File: src/rtl/hilo_muldiv.sv
// Multi-cycle multiply/divide unit owning the MIPS HI/LO registers.
// Radix-2 shift-add multiply and restoring divide, 32 iterations plus a sign-fix cycle.
module hilo_muldiv #(
    parameter int unsigned WIDTH = 32
) (
    input  logic             clk,
    input  logic             reset,
    input  logic             start,
    input  logic [2:0]       op,
    input  logic [WIDTH-1:0] a,
    input  logic [WIDTH-1:0] b,
    output logic             busy,
    output logic             done,
    output logic [WIDTH-1:0] hi,
    output logic [WIDTH-1:0] lo
);

    localparam logic [2:0] OpMult  = 3'd1;
    localparam logic [2:0] OpMultu = 3'd2;
    localparam logic [2:0] OpDiv   = 3'd3;
    localparam logic [2:0] OpDivu  = 3'd4;
    localparam logic [2:0] OpMthi  = 3'd5;
    localparam logic [2:0] OpMtlo  = 3'd6;

    typedef enum logic [1:0] {StIdle, StCalc, StFix} state_e;

    state_e             state_q, state_d;
    logic [4:0]         cnt_q, cnt_d;
    logic               is_div_q, is_div_d;
    logic               neg_q, neg_d;
    logic               a_neg_q, a_neg_d;
    logic [WIDTH-1:0]   mag_a_q, mag_a_d;
    logic [WIDTH-1:0]   mag_b_q, mag_b_d;
    logic [2*WIDTH-1:0] prod_q, prod_d;
    logic               busy_q, busy_d;
    logic               done_q, done_d;
    logic [WIDTH-1:0]   hi_q, hi_d;
    logic [WIDTH-1:0]   lo_q, lo_d;

    logic               is_signed;
    logic [WIDTH:0]     sum;
    logic [WIDTH:0]     shifted;
    logic [WIDTH:0]     diff;
    logic               ge;
    logic [2*WIDTH-1:0] prod_neg;
    logic [WIDTH-1:0]   quo_fix;
    logic [WIDTH-1:0]   rem_fix;
    logic [WIDTH-1:0]   a_orig;

    always_comb begin
        state_d  = state_q;
        cnt_d    = cnt_q;
        is_div_d = is_div_q;
        neg_d    = neg_q;
        a_neg_d  = a_neg_q;
        mag_a_d  = mag_a_q;
        mag_b_d  = mag_b_q;
        prod_d   = prod_q;
        done_d   = 1'b0;
        hi_d     = hi_q;
        lo_d     = lo_q;

        is_signed = (op == OpMult) || (op == OpDiv);
        // Multiply: upper half accumulates, lower half shifts the multiplier out.
        sum       = {1'b0, prod_q[2*WIDTH-1:WIDTH]} + (prod_q[0] ? {1'b0, mag_a_q} : '0);
        // Divide: upper half is the remainder, lower half shifts dividend out / quotient in.
        shifted   = prod_q[2*WIDTH-1:WIDTH-1];
        diff      = shifted - {1'b0, mag_b_q};
        ge        = ~diff[WIDTH];
        prod_neg  = neg_q ? -prod_q : prod_q;
        quo_fix   = neg_q ? -prod_q[WIDTH-1:0] : prod_q[WIDTH-1:0];
        rem_fix   = a_neg_q ? -prod_q[2*WIDTH-1:WIDTH] : prod_q[2*WIDTH-1:WIDTH];
        a_orig    = a_neg_q ? -mag_a_q : mag_a_q;

        unique case (state_q)
            StIdle: begin
                if (start) begin
                    case (op)
                        OpMthi: hi_d = a;
                        OpMtlo: lo_d = a;
                        OpMult, OpMultu, OpDiv, OpDivu: begin
                            mag_a_d  = (is_signed && a[WIDTH-1]) ? -a : a;
                            mag_b_d  = (is_signed && b[WIDTH-1]) ? -b : b;
                            neg_d    = is_signed && (a[WIDTH-1] ^ b[WIDTH-1]);
                            a_neg_d  = is_signed && a[WIDTH-1];
                            is_div_d = (op == OpDiv) || (op == OpDivu);
                            cnt_d    = '0;
                            prod_d   = {{WIDTH{1'b0}},
                                        ((op == OpDiv) || (op == OpDivu)) ? mag_a_d : mag_b_d};
                            state_d  = StCalc;
                        end
                        default: ;
                    endcase
                end
            end
            StCalc: begin
                if (is_div_q) begin
                    prod_d = {ge ? diff[WIDTH-1:0] : shifted[WIDTH-1:0], prod_q[WIDTH-2:0], ge};
                end else begin
                    prod_d = {sum, prod_q[WIDTH-1:1]};
                end
                cnt_d = cnt_q + 5'd1;
                if (cnt_q == 5'(WIDTH - 1)) begin
                    state_d = StFix;
                end
            end
            StFix: begin
                if (!is_div_q) begin
                    hi_d = prod_neg[2*WIDTH-1:WIDTH];
                    lo_d = prod_neg[WIDTH-1:0];
                end else if (mag_b_q == '0) begin
                    hi_d = a_orig;
                    lo_d = '1;
                end else begin
                    hi_d = rem_fix;
                    lo_d = quo_fix;
                end
                done_d  = 1'b1;
                state_d = StIdle;
            end
            default: state_d = StIdle;
        endcase

        busy_d = (state_d != StIdle);
    end

    always_ff @(posedge clk or posedge reset) begin
        if (reset) begin
            state_q  <= StIdle;
            cnt_q    <= '0;
            is_div_q <= 1'b0;
            neg_q    <= 1'b0;
            a_neg_q  <= 1'b0;
            mag_a_q  <= '0;
            mag_b_q  <= '0;
            prod_q   <= '0;
            busy_q   <= 1'b0;
            done_q   <= 1'b0;
            hi_q     <= '0;
            lo_q     <= '0;
        end else begin
            state_q  <= state_d;
            cnt_q    <= cnt_d;
            is_div_q <= is_div_d;
            neg_q    <= neg_d;
            a_neg_q  <= a_neg_d;
            mag_a_q  <= mag_a_d;
            mag_b_q  <= mag_b_d;
            prod_q   <= prod_d;
            busy_q   <= busy_d;
            done_q   <= done_d;
            hi_q     <= hi_d;
            lo_q     <= lo_d;
        end
    end

    assign busy = busy_q;
    assign done = done_q;
    assign hi   = hi_q;
    assign lo   = lo_q;

endmodule

File: config.mk
export PLATFORM = ihp-sg13g2
export DESIGN_NAME = hilo_muldiv
export DESIGN_NICKNAME = d
export VERILOG_FILES = /design/src/rtl/hilo_muldiv.sv
export SDC_FILE = /design/constraint.sdc
export NUM_CORES = 1
export LEC_CHECK = 0
export BUFFER_PORTS_ARGS = -buffer_cell sg13g2_buf_2
export CAP_MARGIN = 20
export CORE_ASPECT_RATIO = 2
export CORE_MARGIN = 35
export CORE_UTILIZATION = 43
export CTS_CLUSTER_DIAMETER = 100
export DETAILED_ROUTE_END_ITERATION = 12
export MAX_ROUTING_LAYER = Metal4
export PLACE_DENSITY_LB_ADDON = 0.25
export SYNTH_ARGS = -nofsm -noshare
export SYNTH_HDL_FRONTEND = slang
export SYNTH_SLANG_ARGS = --single-unit
File: constraint.sdc
create_clock -name clk -period 10.84 [get_ports clk]
set_input_delay 1.084 -clock clk [delete_from_list [all_inputs] [get_ports clk]]
set_output_delay 1.084 -clock clk [all_outputs]
set_load 0.1 [all_outputs]
Word level (Yosys, flattened, before mapping)
Index checks and enable logic that the tools add are counted.
Word-level totals
  bits in registers: 204
  latch bits: 0
  bits in writable memories: 0
  bits in read-only memories: 0
  bits of input ports: 70
  output and inout port bits: 66
  logic and storage cells: 82
  memories: 0
Cells by class
  $add $sub $neg: 9
  multipliers: 0
  divide/modulo/power cells: 0
  magnitude comparators: 0
  equality and inequality tests: 13
  shift-type cells: 0
  mux-type cells: 31
  bitwise operators: 2
  reductions and logical operators: 15
Operators with widths (number)
  2-to-1 mux 32 bit: 16
  2-to-1 mux 64 bit: 4
  negation 32 bit: 5
  one-hot mux 32 bit (2 select lines): 2
  one-hot mux 64 bit (2 select lines): 1
  negation 64 bit: 1
  adder 32 x 32 -> 33 bit: 1
  subtractor 33 x 32 -> 33 bit: 1
  logical NOT 32 bit: 1
  AND reduction 3 bit: 4
  2-to-1 mux 5 bit: 2
  one-hot mux 5 bit (2 select lines): 1
  == test 3 bit, second input constant: 3
  == test 3 x 2 -> 1 bit, second input constant: 2
  2-to-1 mux 2 bit: 3
  != test 2 x 1 -> 1 bit, second input constant: 3
  nonzero test 2 bit: 3
  adder 5 x 1 -> 5 bit, second input constant: 1
  == test 5 bit, second input constant: 1
  one-hot mux 2 bit (2 select lines): 1
  OR reduction 4 bit: 1
  == test 3 x 1 -> 1 bit, second input constant: 1
  logical AND 1 bit: 3
  == test 2 x 1 -> 1 bit, second input constant: 1
  other kinds (7): 8

Longest topological paths before layout
Gate-level depths: netlist of the first run.
  depth in word-level cells: 8
  mapped depth: 19
  depth with buffers taken out: 13

Least setup slack after synthesis of the first run
No wires, ideal clock.
  kind: input -> register
  start: input b[0]
  end: register prod_q[31]
  setup time: 0.128 ns
  arrival time: 2.884 ns
  required time: 10.712 ns
  setup slack: 7.828 ns
  stages: 15
  path buffers: 2
  path through: buf_4 > nor4_2 > nand4_1 > nor4_2 > and4_1 > nand2b_2 > nor3_2 > nand4_1 > buf_2 > nor4_2 > nor2b_2 > nor2b_1 > o21ai_1 > mux2_1 > o21ai_1
On the way
  word-level cells in the longest chain between the ends: 6
RTL lines
  from (decl): line 11  | input logic [WIDTH-1:0] b,
  negation 32 bit: line 83  | mag_b_d = (is_signed && b[WIDTH-1]) ? -b : b;
  2-to-1 mux 32 bit: line 83
  2-to-1 mux 32 bit: line 89  | ((op == OpDiv) || (op == OpDivu)) ? mag_a_d : mag_b_d};
  2-to-1 mux 64 bit: line 78  | case (op)
  2-to-1 mux 64 bit: line 77  | if (start) begin
  one-hot mux 64 bit (2 select lines): line 75  | unique case (state_q)
  to (signal assigned): line 149  | prod_q <= prod_d;
  to (decl): line 34  | logic [2*WIDTH-1:0] prod_q, prod_d;
Every way passes these cells. The select of a mux whose other input is x is not followed.
A chain may end at the register's enable or synchronous reset.

Worst setup path after layout of the first run
Same ends and word-level chain as after synthesis.

==> results.json, run 1 <==
{
  "setup-violations-final": 0,
  "synthSimpleGateAreaFrac_pct": 25.5,
  "cts_tree": "built",
  "synth_seq_area_share_pct": 29.6,
  "skew_ns": 0.00744,
  "ys_types": 38,
  "die_h_um": 466,
  "placement.cell_area_mm2": 0.0339,
  "syn-cell-area_mm2": 0.0337,
  "timing.critical_path.from_type": "input port",
  "cts-hold-fix-buffers": 0,
  "p_per_area_mw_per_mm2": 149,
  "antenna-diode-count": 0,
  "cts_htree_levels": 2,
  "layout_worst_path_cycle_share_pct": 32.2,
  "clock_power_share_pct": 13.2,
  "globalRouteTotalUtil_pct": 13.4,
  "final_nets": 2777,
  "final-max-slew-violation-count": 0,
  "worstPathRequired_ns": 10.97,
  "synth_compound_area_share_pct": 19.4,
  "synth.yosys.warnings": 1,
  "use_metal3_pct": 13.2,
  "boundaryPins": 136,
  "intPower_mw": 2.95,
  "pwr-share-seq_pct": 34.2,
  "main_combinational_cell_family_by_area_after_synthesis": "simple AND/OR/NAND/NOR gates",
  "cts.clk_slew.worst_paths_ns": 0.03,
  "routedWlPerCell_um": 35.1,
  "post-cts-setup-buffer-count": 0,
  "vias": 19400,
  "tritoncts.num_buffers": 31,
  "unrepaired_setup_endpoints_after_global_routing": "no",
  "drv_fanout": 0,
  "report.final.hold_viol_count": 0,
  "die_x_um": 268,
  "gp_routability_congestion": 0.652,
  "post_synth_xor_area_fraction_pct": 12.3,
  "worst_ep_arrival_time_ns": 3.62,
  "floorplan.tapcells": 0,
  "grt-ovfl-total": 0,
  "hold_class": "register to register",
  "setup.worst_path.end_class": "register",
  "swShare_pct": 44.0,
  "post_cts_resized": 0,
  "net-switching-power_mw": 2.32,
  "metal4_resource_use_gr_pct": 0.950,
  "post-route-util_pct": 45.6,
  "hpwlAfterDp_um": 78100,
  "nFillCells": 4899,
  "grt_pass1_wl_um": 139000,
  "maxCapViolCount": 0,
  "global_route.peak_usage_layer": "Metal2",
  "flop_and_latch_count_out_of_synthesis": 204,
  "stdcell_area_mm2": 0.0354,
  "avgViaCountPerCell": 7.15,
  "antenna_violations_before_repair": 0,
  "synth_instances": 2632,
  "whs_ns": 0.292,
  "cts.sinks": 204,
  "dr.first_iter.drc_count": 1538,
  "leakagePower_nw": 2790,
  "criticalPathCategory": "input port to register",
  "layout_min_cycle_time_ns": 3.49,
  "core_footprint_mm2": 0.0777,
  "numPortBuffers": 135,
  "drt_first_pass_iters": 6,
  "p_comb_share_pct": 52.6,
  "share_of_synthesized_area_spent_on_multiplexers_pct": 3.39,
  "route.final.wire_length_um": 95000,
  "fmaxAchievable_mhz": 287,
  "first_global_vias": 18100,
  "worst_slew_pin_slew_ns": 1.01,
  "area_growth_pct": 5.06,
  "use_metal2_pct": 26.0,
  "synth_nets": 2702,
  "max-vdd-ir-drop_v": 0.00713,
  "synth.avg_cell_area_um2": 12.8,
  "run_status": "finished clean",
  "worst_slew_margin_rel_pct": 59.7,
  "drt_drc_violations_left": 0,
  "cts_root_buf": "sg13g2_buf_16",
  "grt_start_max_net_pins": 9,
  "tns_ns": 0,
  "die_area_mm2": 0.125,
  "final_antenna_net_count": 0,
  "path_max_fanout": 6,
  "ctsLongestPathBuffers": 3,
  "fraction_of_final_layout_cells_with_drive_strength_greater_than_1_pct": 7.24,
  "floorplan.rows": 104,
  "starting_density_of_the_core_pct": 43.4,
  "worstSkewPairLatency_ns": 0.26
}
## worst paths after layout
kind / startpoint / endpoint / slack (ns) / cells past startpoint
max reg2reg: prod_q[0]$_DFFE_PP0P_ / prod_q[60]$_DFFE_PP0P_ / 7.40 / 16
max: b[0] / prod_q[31]$_DFFE_PP0P_ / 7.35 / 14
min reg2reg: mag_a_q[17]$_DFFE_PP0P_ / mag_a_q[17]$_DFFE_PP0P_ / 0.29 / 2
min in group asynchronous: reset / prod_q[28]$_DFFE_PP0P_ / 1.09 / 2
max in group asynchronous: reset / mag_b_q[9]$_DFFE_PP0P_ / 8.18 / 8
min: mag_a_q[17]$_DFFE_PP0P_ / mag_a_q[17]$_DFFE_PP0P_ / 0.29 / 2
## state kept, by name (all words and copies together) (netlist names), 2 cells and up
name,cells
cnt_q,5
hi,32
lo,32
mag_a_q,32
mag_b_q,32
prod_q,64
state_q,2
## metrics by stage
step | power, mW | setup slack [ns] | std cells
after floorplan | 3.95 | 6.09 | 2632
after global placement | 4.50 | 7.14 | 2674
after detailed placement | 4.54 | 7.13 | 2674
after CTS | 5.25 | 7.43 | 2708
after global routing | 5.58 | 7.19 | 2708
final | 5.28 | 7.35 | 2708
## cell usage after synthesis, drive strengths merged
cell type | number | area share, %
inv | 75 | 1.2
or2 | 30 | 0.81
nand3b | 17 | 0.64
and2 | 33 | 0.89
nand4 | 25 | 0.81
and4 | 6 | 0.26
a21o | 20 | 0.75
mux2 | 63 | 3.4
xor2 | 103 | 4.4
nor2 | 196 | 4.3
o21ai | 350 | 9.4
a21oi | 151 | 4.1
a221oi | 46 | 2.0
or3 | 21 | 0.79
nand3 | 63 | 1.7
nand2 | 308 | 6.6
and3 | 10 | 0.38
a22oi | 96 | 3.1
dfrbpq | 204 | 30
or4 | 8 | 0.34
nor3 | 65 | 1.9
nor4 | 41 | 1.6
nand2b | 87 | 2.4
xnor2 | 182 | 7.8
nor2b | 78 | 2.1
buf | 354 | 8.7
## cell usage in the layout, fill, tap and decap left out, types with 46 or more instances in the layout
master / n
sg13g2_o21ai_1: 350
sg13g2_nand2_1: 307
sg13g2_buf_1: 261
sg13g2_dfrbpq_1: 204
sg13g2_nor2_1: 193
sg13g2_xnor2_1: 182
sg13g2_a21oi_1: 148
sg13g2_buf_2: 135
sg13g2_xor2_1: 103
sg13g2_a22oi_1: 96
sg13g2_nand2b_1: 86
sg13g2_nor2b_1: 77
sg13g2_inv_1: 73
sg13g2_nand3_1: 63
sg13g2_mux2_1: 63
sg13g2_nor3_1: 59
sg13g2_a221oi_1: 46
## per-layer routing
metal   vias to the layer above  wire [um]
Metal1                     9153          -
Metal2                     9125      49400
Metal3                     1092      37100
Metal4                        0       8500
Metal5                        -          0
## critical path: stages
cell	delay, ns
sg13g2_buf_2	0.09
sg13g2_nor4_2	0.19
sg13g2_nand4_1	0.32
sg13g2_nor4_2	0.28
sg13g2_and4_1	0.27
sg13g2_nand2b_2	0.08
sg13g2_nor3_2	0.25
sg13g2_nand4_1	0.31
sg13g2_nor4_2	0.16
sg13g2_nor2b_2	0.16
sg13g2_nor2b_1	0.11
sg13g2_o21ai_1	0.09
sg13g2_mux2_1	0.13
sg13g2_o21ai_1	0.08
## kinds of logic after synthesis
group           count (synthesis)
compound gates                663
xor+xnor                      285
simple gates                  988
buf+inv                       429
flops                         204
mux                            63
## area by class of cell
class	count	area (um^2)	share of cell area, %
multi-input cells	1999	20400	57.6
clock buffers	33	1500	4.23
inverters	75	412	1.16
repair buffers	396	3120	8.80
clock inverters	1	10.9	0.0307
flip-flops and latches	204	9990	28.2
## power by group through the flow
stage | clock (mW) | sequential, mW | combinational, mW
5_1_grt | 0.723 | 1.84 | 3.01
3_5_place_dp | 0 | 1.81 | 2.73
4_1_cts | 0.698 | 1.81 | 2.74
6_report | 0.697 | 1.81 | 2.78
3_3_place_gp | 0 | 1.80 | 2.70
2_1_floorplan | 0 | 1.94 | 2.01
Note: power is estimated with default switching activity, not from simulation.
==> inputs of run 2 (changes only) <==
--- a/config.mk
+++ b/config.mk
@@ -5,6 +5,7 @@
 export SDC_FILE = /design/constraint.sdc
 export NUM_CORES = 1
 export LEC_CHECK = 0
+export ABC_AREA = 1
 export BUFFER_PORTS_ARGS = -buffer_cell sg13g2_buf_2
 export CAP_MARGIN = 20
 export CORE_ASPECT_RATIO = 2
==> constraint.sdc (replaced) <==
create_clock -name clk -period 3.1 [get_ports clk]
set_input_delay 0.31 -clock clk [delete_from_list [all_inputs] [get_ports clk]]
set_output_delay 0.31 -clock clk [all_outputs]
set_load 0.1 [all_outputs]
==> run 2 against run 1 <==
Compared with the run above: the flow now finishes with violations (negative setup slack); clock-buffer cell count is the same; non-clock buffer count grew 625; clock skew grew 0.00076 ns; flip-flop and latch count is the same; sequential power grew to 3.4 times the previous value; total power grew to 3.9 times the previous value; worst hold slack gained 0.0081 ns; first-iteration DRC count grew 47%; utilization grew 11 points; global-route usage grew 2.7 points; final cell count grew 29%; critical endpoint is now hi[13]$_DFFE_PP0P_; largest power group unchanged.
==> results.json, run 2 <==
{
  "p_per_area_mw_per_mm2": 509,
  "cp_common_cell": "sg13g2_nor2_2",
  "numPortBuffers": 135,
  "commonest_register_cell_after_synthesis": "sg13g2_dfrbpq_1",
  "worstPathRequired_ns": 3.24,
  "grt_start_max_net_pins": 9,
  "die_area_mm2": 0.116,
  "cts-hold-fix-buffers": 0,
  "intPower_mw": 11.2,
  "metal3WireLength_um": 37300,
  "flop_and_latch_count_out_of_synthesis": 204,
  "final_common_cell": "sg13g2_buf_1",
  "core_footprint_mm2": 0.0706,
  "synth_nets": 2703,
  "leakagePower_nw": 2140,
  "most-common-layout-cells": "sg13g2_buf_1 (815), sg13g2_nand2_1 (326), sg13g2_a21oi_1 (317)",
  "hold_class": "register to register",
  "path_max_fanout": 5,
  "route.final.wire_length_um": 110000,
  "floorplan.rows": 99,
  "failed_checks": "negative setup slack",
  "synth_compound_area_share_pct": 21.5,
  "cts.clk_slew.worst_paths_ns": 0.03,
  "route.metal4.wl_um": 19500,
  "drv_fanout": 0,
  "starting_density_of_the_core_pct": 43.6,
  "tns_ns": -47.13,
  "ys_types": 34,
  "cts.sinks": 204,
  "area_growth_pct": 30.2,
  "detail_route.wirelength.metal2_um": 52800,
  "first_global_vias": 19700,
  "final_critical_path_setup_slack_ns": -1.05,
  "yosys.cell_count.top_type": "sg13g2_a21oi_1",
  "setup.worst_path.end_class": "register",
  "netlist.area_leader.share_pct": 32.5,
  "pre_cts_ws_ns": -0.658,
  "dp_cells": 3142,
  "criticalPathCategory": "register to register",
  "fmaxAchievable_mhz": 241,
  "timing.critical_path.from_type": "register",
  "worst_slew_pin_slew_ns": 0.774,
  "final_nets": 3552,
  "globalRouteTotalUtil_pct": 16.1,
  "synth_seq_area_share_pct": 32.5,
  "hpwlAfterDp_um": 86500,
  "regArea_mm2": 0.0100,
  "post_synth_xor_area_fraction_pct": 5.99,
  "critPathSlowestCell": "sg13g2_dfrbpq_2",
  "layout_worst_path_cycle_share_pct": 134,
  "run_status": "finished, violations left",
  "worstSkewPairLatency_ns": 0.26,
  "grt-ovfl-total": 0,
  "p_comb_share_pct": 57.5,
  "nFillCells": 4004,
  "routedWlPerCell_um": 31.5,
  "vias": 22700,
  "report.final.hold_viol_count": 0,
  "die_h_um": 448,
  "floorplan.tapcells": 0,
  "synth_instances": 2633,
  "max-vdd-ir-drop_v": 0.0109,
  "synthSimpleGateAreaFrac_pct": 30.3,
  "die_x_um": 259,
  "stdcell_area_mm2": 0.0400,
  "net-switching-power_mw": 9.14,
  "maxCapViolCount": 0,
  "tritoncts.num_buffers": 31,
  "share_of_synthesized_area_spent_on_multiplexers_pct": 0.118,
  "drt_drc_violations_left": 0,
  "clock_power_share_pct": 11.9,
  "cts_tree": "built",
  "layout_min_cycle_time_ns": 4.15,
  "antenna_violations_before_repair": 0,
  "antenna-diode-count": 0,
  "setup-violations-final": 81,
  "cts_root_buf": "sg13g2_buf_16",
  "drt_first_pass_iters": 5,
  "worst_ep_arrival_time_ns": 4.28,
  "swShare_pct": 44.9,
  "main_combinational_cell_family_by_area_after_synthesis": "simple AND/OR/NAND/NOR gates",
  "finalNonFillerCells": 3483,
  "largest_register_ffs": 64,
  "synth.avg_cell_area_um2": 11.7,
  "unrepaired_setup_endpoints_after_global_routing": "yes",
  "post_synth_most_frequent_cells": "sg13g2_a21oi_1 (391), sg13g2_nand2_1 (380), sg13g2_nor2_1 (319), sg13g2_o21ai_1 (242), sg13g2_inv_1 (229)",
  "avgViaCountPerCell": 6.51,
  "dr.first_iter.drc_count": 2259,
  "synth_area_leaders": "sg13g2_dfrbpq_1 (32%), sg13g2_a21oi_1 (12%), sg13g2_nand2_1 (9.0%), sg13g2_nor2_1 (7.5%), sg13g2_o21ai_1 (7.1%)",
  "final_antenna_net_count": 0,
  "slowest_delay_ns": 0.19,
  "syn-cell-area_mm2": 0.0308,
  "grt_pass1_wl_um": 152000,
  "synth.yosys.warnings": 1,
  "skew_ns": 0.00820,
  "pwr-share-seq_pct": 30.6,
  "ctsLongestPathBuffers": 3,
  "boundaryPins": 136,
  "max_flop_register": "prod_q",
  "multi_input_comb_area_mm2": 0.0186,
  "cts_htree_levels": 2,
  "synth_largest_area_cell": "sg13g2_dfrbpq_1",
  "gp_routability_congestion": 0.730,
  "worst_slew_margin_rel_pct": 69.1,
  "final-max-slew-violation-count": 0,
  "placement.cell_area_mm2": 0.0349,
  "fraction_of_final_layout_cells_with_drive_strength_greater_than_1_pct": 13.4
}
[run 2: power by group through the flow]
stage,clock network (mW),registers [mW],logic (mW)
after floorplan,0,6.90,5.74
after global placement,0,6.19,9.72
after detailed placement,0,6.21,9.88
after CTS,2.41,6.20,10.2
after global routing,2.51,6.33,12.7
final,2.42,6.24,11.7
[run 2: repair_timing]
action | 4_1_cts | 5_1_grt
setup endpoints to repair | 73 | 92
setup buffers | 198 | 200
resized for setup | 48 | 193
cloned | 0 | 0
pin swaps | 25 | 100
[run 2: final timing paths]
kind                                       start                      to  slack [ns]  cells after the start
hold / removal              cnt_q[4]$_DFFE_PP0P_    cnt_q[4]$_DFFE_PP0P_        0.30                      2
min in group asynchronous                  reset  prod_q[22]$_DFFE_PP0P_        0.55                      3
setup reg to reg           prod_q[0]$_DFFE_PP0P_      hi[13]$_DFFE_PP0P_       -1.05                     48
hold reg to reg             cnt_q[4]$_DFFE_PP0P_    cnt_q[4]$_DFFE_PP0P_        0.30                      2
max in group asynchronous                  reset       hi[4]$_DFFE_PP0P_        1.79                      6
setup / recovery           prod_q[0]$_DFFE_PP0P_      hi[13]$_DFFE_PP0P_       -1.05                     48
[run 2: through the flow]
stage	util (%)	power (mW)	hold WS (ns)
2_1_floorplan	-	12.6	0.272
5_1_grt	56.7	21.5	0.284
3_3_place_gp	49.5	15.9	0.283
3_5_place_dp	49.5	16.1	0.293
4_1_cts	53.9	18.8	0.268
6_report	56.7	20.4	0.300
[run 2: kinds of logic after synthesis]
logic type	after synthesis
AOI/OAI and AO/OA	711
xor gates and xnor gates	127
buffers and inverters	448
DFF	204
muxes	2
and+or+nand+nor	1141
[run 2: final cells by class]
type / instances / area share [%]
Timing Repair Buffer: 1021 / 21.2
Clock buffer: 33 / 3.74
Multi-Input combinational cell: 1981 / 46.5
Inverter: 243 / 3.57
Clock inverter: 1 / 0.0272
Sequential cell: 204 / 25.0
[run 2: metal layers]
layer   track usage [%]  share of wire (%)
Metal2             30.0                 48
Metal5                -                  0
Metal3             14.2                 34
Metal4             4.42                 18
[run 2: critical path: cells and delay by family, from the launching register on]
kind | cells | cell delay [ns]
compound gates | 3 | 0.23
buf+inv | 17 | 1.20
simple gates | 28 | 2.41
flops | 1 | 0.19
==> inputs of run 3 (changes only) <==
--- a/config.mk
+++ b/config.mk
@@ -10,7 +10,7 @@
 export CAP_MARGIN = 20
 export CORE_ASPECT_RATIO = 2
 export CORE_MARGIN = 35
-export CORE_UTILIZATION = 43
+export CORE_UTILIZATION = 56
 export CTS_CLUSTER_DIAMETER = 100
 export DETAILED_ROUTE_END_ITERATION = 12
 export MAX_ROUTING_LAYER = Metal4
==> run 3 against run 2 <==
Compared with the run above: first-iteration DRC count increased by 8.9%; setup slack got worse by 0.064 ns; largest power group unchanged; the run still ends with negative setup slack unresolved; clock skew about the same; critical path type unchanged; total power decreased by 7.3%; register-to-register slack got worse by 0.06 ns; final area decreased by 4.8%; clock power about the same; combinational power decreased by 13%.
==> results.json, run 3 (synthesized netlist as in run 2, its figures left out) <==
{
  "run_status": "finished, violations left",
  "failed_checks": "negative setup slack",
  "worst_slew_margin_rel_pct": 59.9,
  "floorplan.tapcells": 0,
  "cts_tree": "built",
  "worst_ep_arrival_time_ns": 4.35,
  "tritoncts.num_buffers": 31,
  "setup.worst_path.end_class": "register",
  "leakagePower_nw": 1220,
  "gp_routability_congestion": 0.715,
  "route.final.wire_length_um": 101000,
  "drt_first_pass_iters": 5,
  "most-common-layout-cells": "sg13g2_buf_1 (653), sg13g2_nand2_1 (348), sg13g2_a21oi_1 (343)",
  "area_growth_pct": 23.9,
  "starting_density_of_the_core_pct": 57.2,
  "path_max_fanout": 3,
  "swShare_pct": 44.9,
  "floorplan.rows": 86,
  "worstRegToRegCells": 45,
  "globalRouteTotalUtil_pct": 18.7,
  "pre_cts_ws_ns": -0.786,
  "vias": 22400,
  "grt_pass1_wl_um": 146000,
  "intPower_mw": 10.4,
  "worstPathRequired_ns": 3.24,
  "largest_register_ffs": 64,
  "first_global_vias": 19700,
  "pwr-share-seq_pct": 32.9,
  "drv_fanout": 0,
  "layout_worst_path_cycle_share_pct": 136,
  "grt_start_max_net_pins": 9,
  "report.final.hold_viol_count": 0,
  "timing.critical_path.from_type": "register",
  "fraction_of_final_layout_cells_with_drive_strength_greater_than_1_pct": 12.0,
  "unrepaired_setup_endpoints_after_global_routing": "yes",
  "hpwlAfterDp_um": 78600,
  "final_antenna_net_count": 0,
  "cts.clk_slew.worst_paths_ns": 0.03,
  "cts.sinks": 204,
  "max-vdd-ir-drop_v": 0.0129,
  "maxCapViolCount": 0,
  "criticalPathCategory": "register to register",
  "skew_ns": 0.00859,
  "multi_input_comb_area_mm2": 0.0184,
  "dr.first_iter.drc_count": 2459,
  "fmaxAchievable_mhz": 237,
  "regArea_mm2": 0.0100,
  "ctsLongestPathBuffers": 3,
  "hold_class": "register to register",
  "cts_root_buf": "sg13g2_buf_16",
  "cp_common_cell": "sg13g2_nor2_2",
  "layout_min_cycle_time_ns": 4.21,
  "whs_ns": 0.306,
  "placement.cell_area_mm2": 0.0348,
  "cts_htree_levels": 2,
  "core_footprint_mm2": 0.0538,
  "grt-ovfl-total": 0,
  "routedWlPerCell_um": 30.7,
  "slowest_delay_ns": 0.24,
  "final_nets": 3365,
  "p_comb_share_pct": 54.3,
  "critPathSlowestCell": "sg13g2_dfrbpq_2",
  "final-max-slew-violation-count": 0,
  "drt_drc_violations_left": 0,
  "nFillCells": 2657,
  "boundaryPins": 136,
  "stdcell_area_mm2": 0.0381,
  "die_area_mm2": 0.0946,
  "timing.hold.worst_path_depth": 2,
  "worstSkewPairLatency_ns": 0.26,
  "die_x_um": 236,
  "worst_slew_pin_slew_ns": 1.01,
  "final_common_cell": "sg13g2_buf_1",
  "numPortBuffers": 135,
  "clock_power_share_pct": 12.8,
  "antenna-diode-count": 0,
  "final_critical_path_setup_slack_ns": -1.11,
  "p_per_area_mw_per_mm2": 495,
  "max_flop_register": "prod_q",
  "setup-violations-final": 76,
  "avgViaCountPerCell": 6.79,
  "antenna_violations_before_repair": 0,
  "net-switching-power_mw": 8.48,
  "die_h_um": 401
}
-- run 3: power groups by stage --
| stage | Combinational (mW) | Sequential [mW] | Clock (mW) |
|---|---|---|---|
| finish | 10.2 | 6.21 | 2.42 |
| global placement | 9.33 | 6.14 | 0 |
| detailed placement | 9.55 | 6.18 | 0 |
| global route | 11.1 | 6.31 | 2.51 |
| CTS | 9.76 | 6.17 | 2.40 |
| floorplan | 5.74 | 6.90 | 0 |
-- run 3: worst max-delay path: cells and delay by family, from the launching register on --
family,cells,cell delay [ns]
AND/OR/NAND/NOR,27,2.51
buffers and inverters,13,0.87
AO/OA/AOI/OAI,5,0.46
flip-flops,1,0.24
-- run 3: area by class of cell --
class | instances | share of cell area, %
Sequential cell | 204 | 26.2
Multi-Input combinational cell | 1981 | 48.3
Inverter | 243 | 3.65
Clock inverter | 1 | 0.0286
Timing Repair Buffer | 834 | 17.9
Clock buffer | 33 | 3.93
-- run 3: final timing paths --
check / slack [ns] / start / end
worst max register to register: -1.11 / prod_q[0]$_DFFE_PP0P_ / hi[10]$_DFFE_PP0P_
worst max-delay path: -1.11 / prod_q[0]$_DFFE_PP0P_ / hi[10]$_DFFE_PP0P_
min in group asynchronous: 0.35 / reset / lo[28]$_DFFE_PP0P_
worst min register to register: 0.31 / hi[12]$_DFFE_PP0P_ / hi[12]$_DFFE_PP0P_
worst min-delay path: 0.31 / hi[12]$_DFFE_PP0P_ / hi[12]$_DFFE_PP0P_
max in group asynchronous: 1.70 / reset / hi[26]$_DFFE_PP0P_
-- run 3: repair_timing --
item / CTS / global route
setup buffers: 116 / 83
pin swaps: 21 / 66
gates resized for setup: 73 / 71
hold buffers: 0 / 0
endpoints found under the setup margin: 77 / 91
-- run 3: per-layer routing --
layer / routed length (um) / GRT usage, % / vias up
Metal1: - / - / 10200
Metal3: 37400 / 17.3 / 2079
Metal2: 45100 / 34.7 / 10100
Metal5: 0 / - / -
Metal4: 18500 / 4.37 / 0
-- run 3: stage by stage --
step	setup TNS, ns	utilization (%)	power, mW	instances
after floorplan	-4.70	-	12.6	2633
after global placement	-25.49	64.6	15.5	3119
after detailed placement	-33.24	64.6	15.7	3119
after CTS	-24.02	69.7	18.3	3269
after global routing	-62.67	70.8	19.9	3296
final	-42.62	70.8	18.9	3296
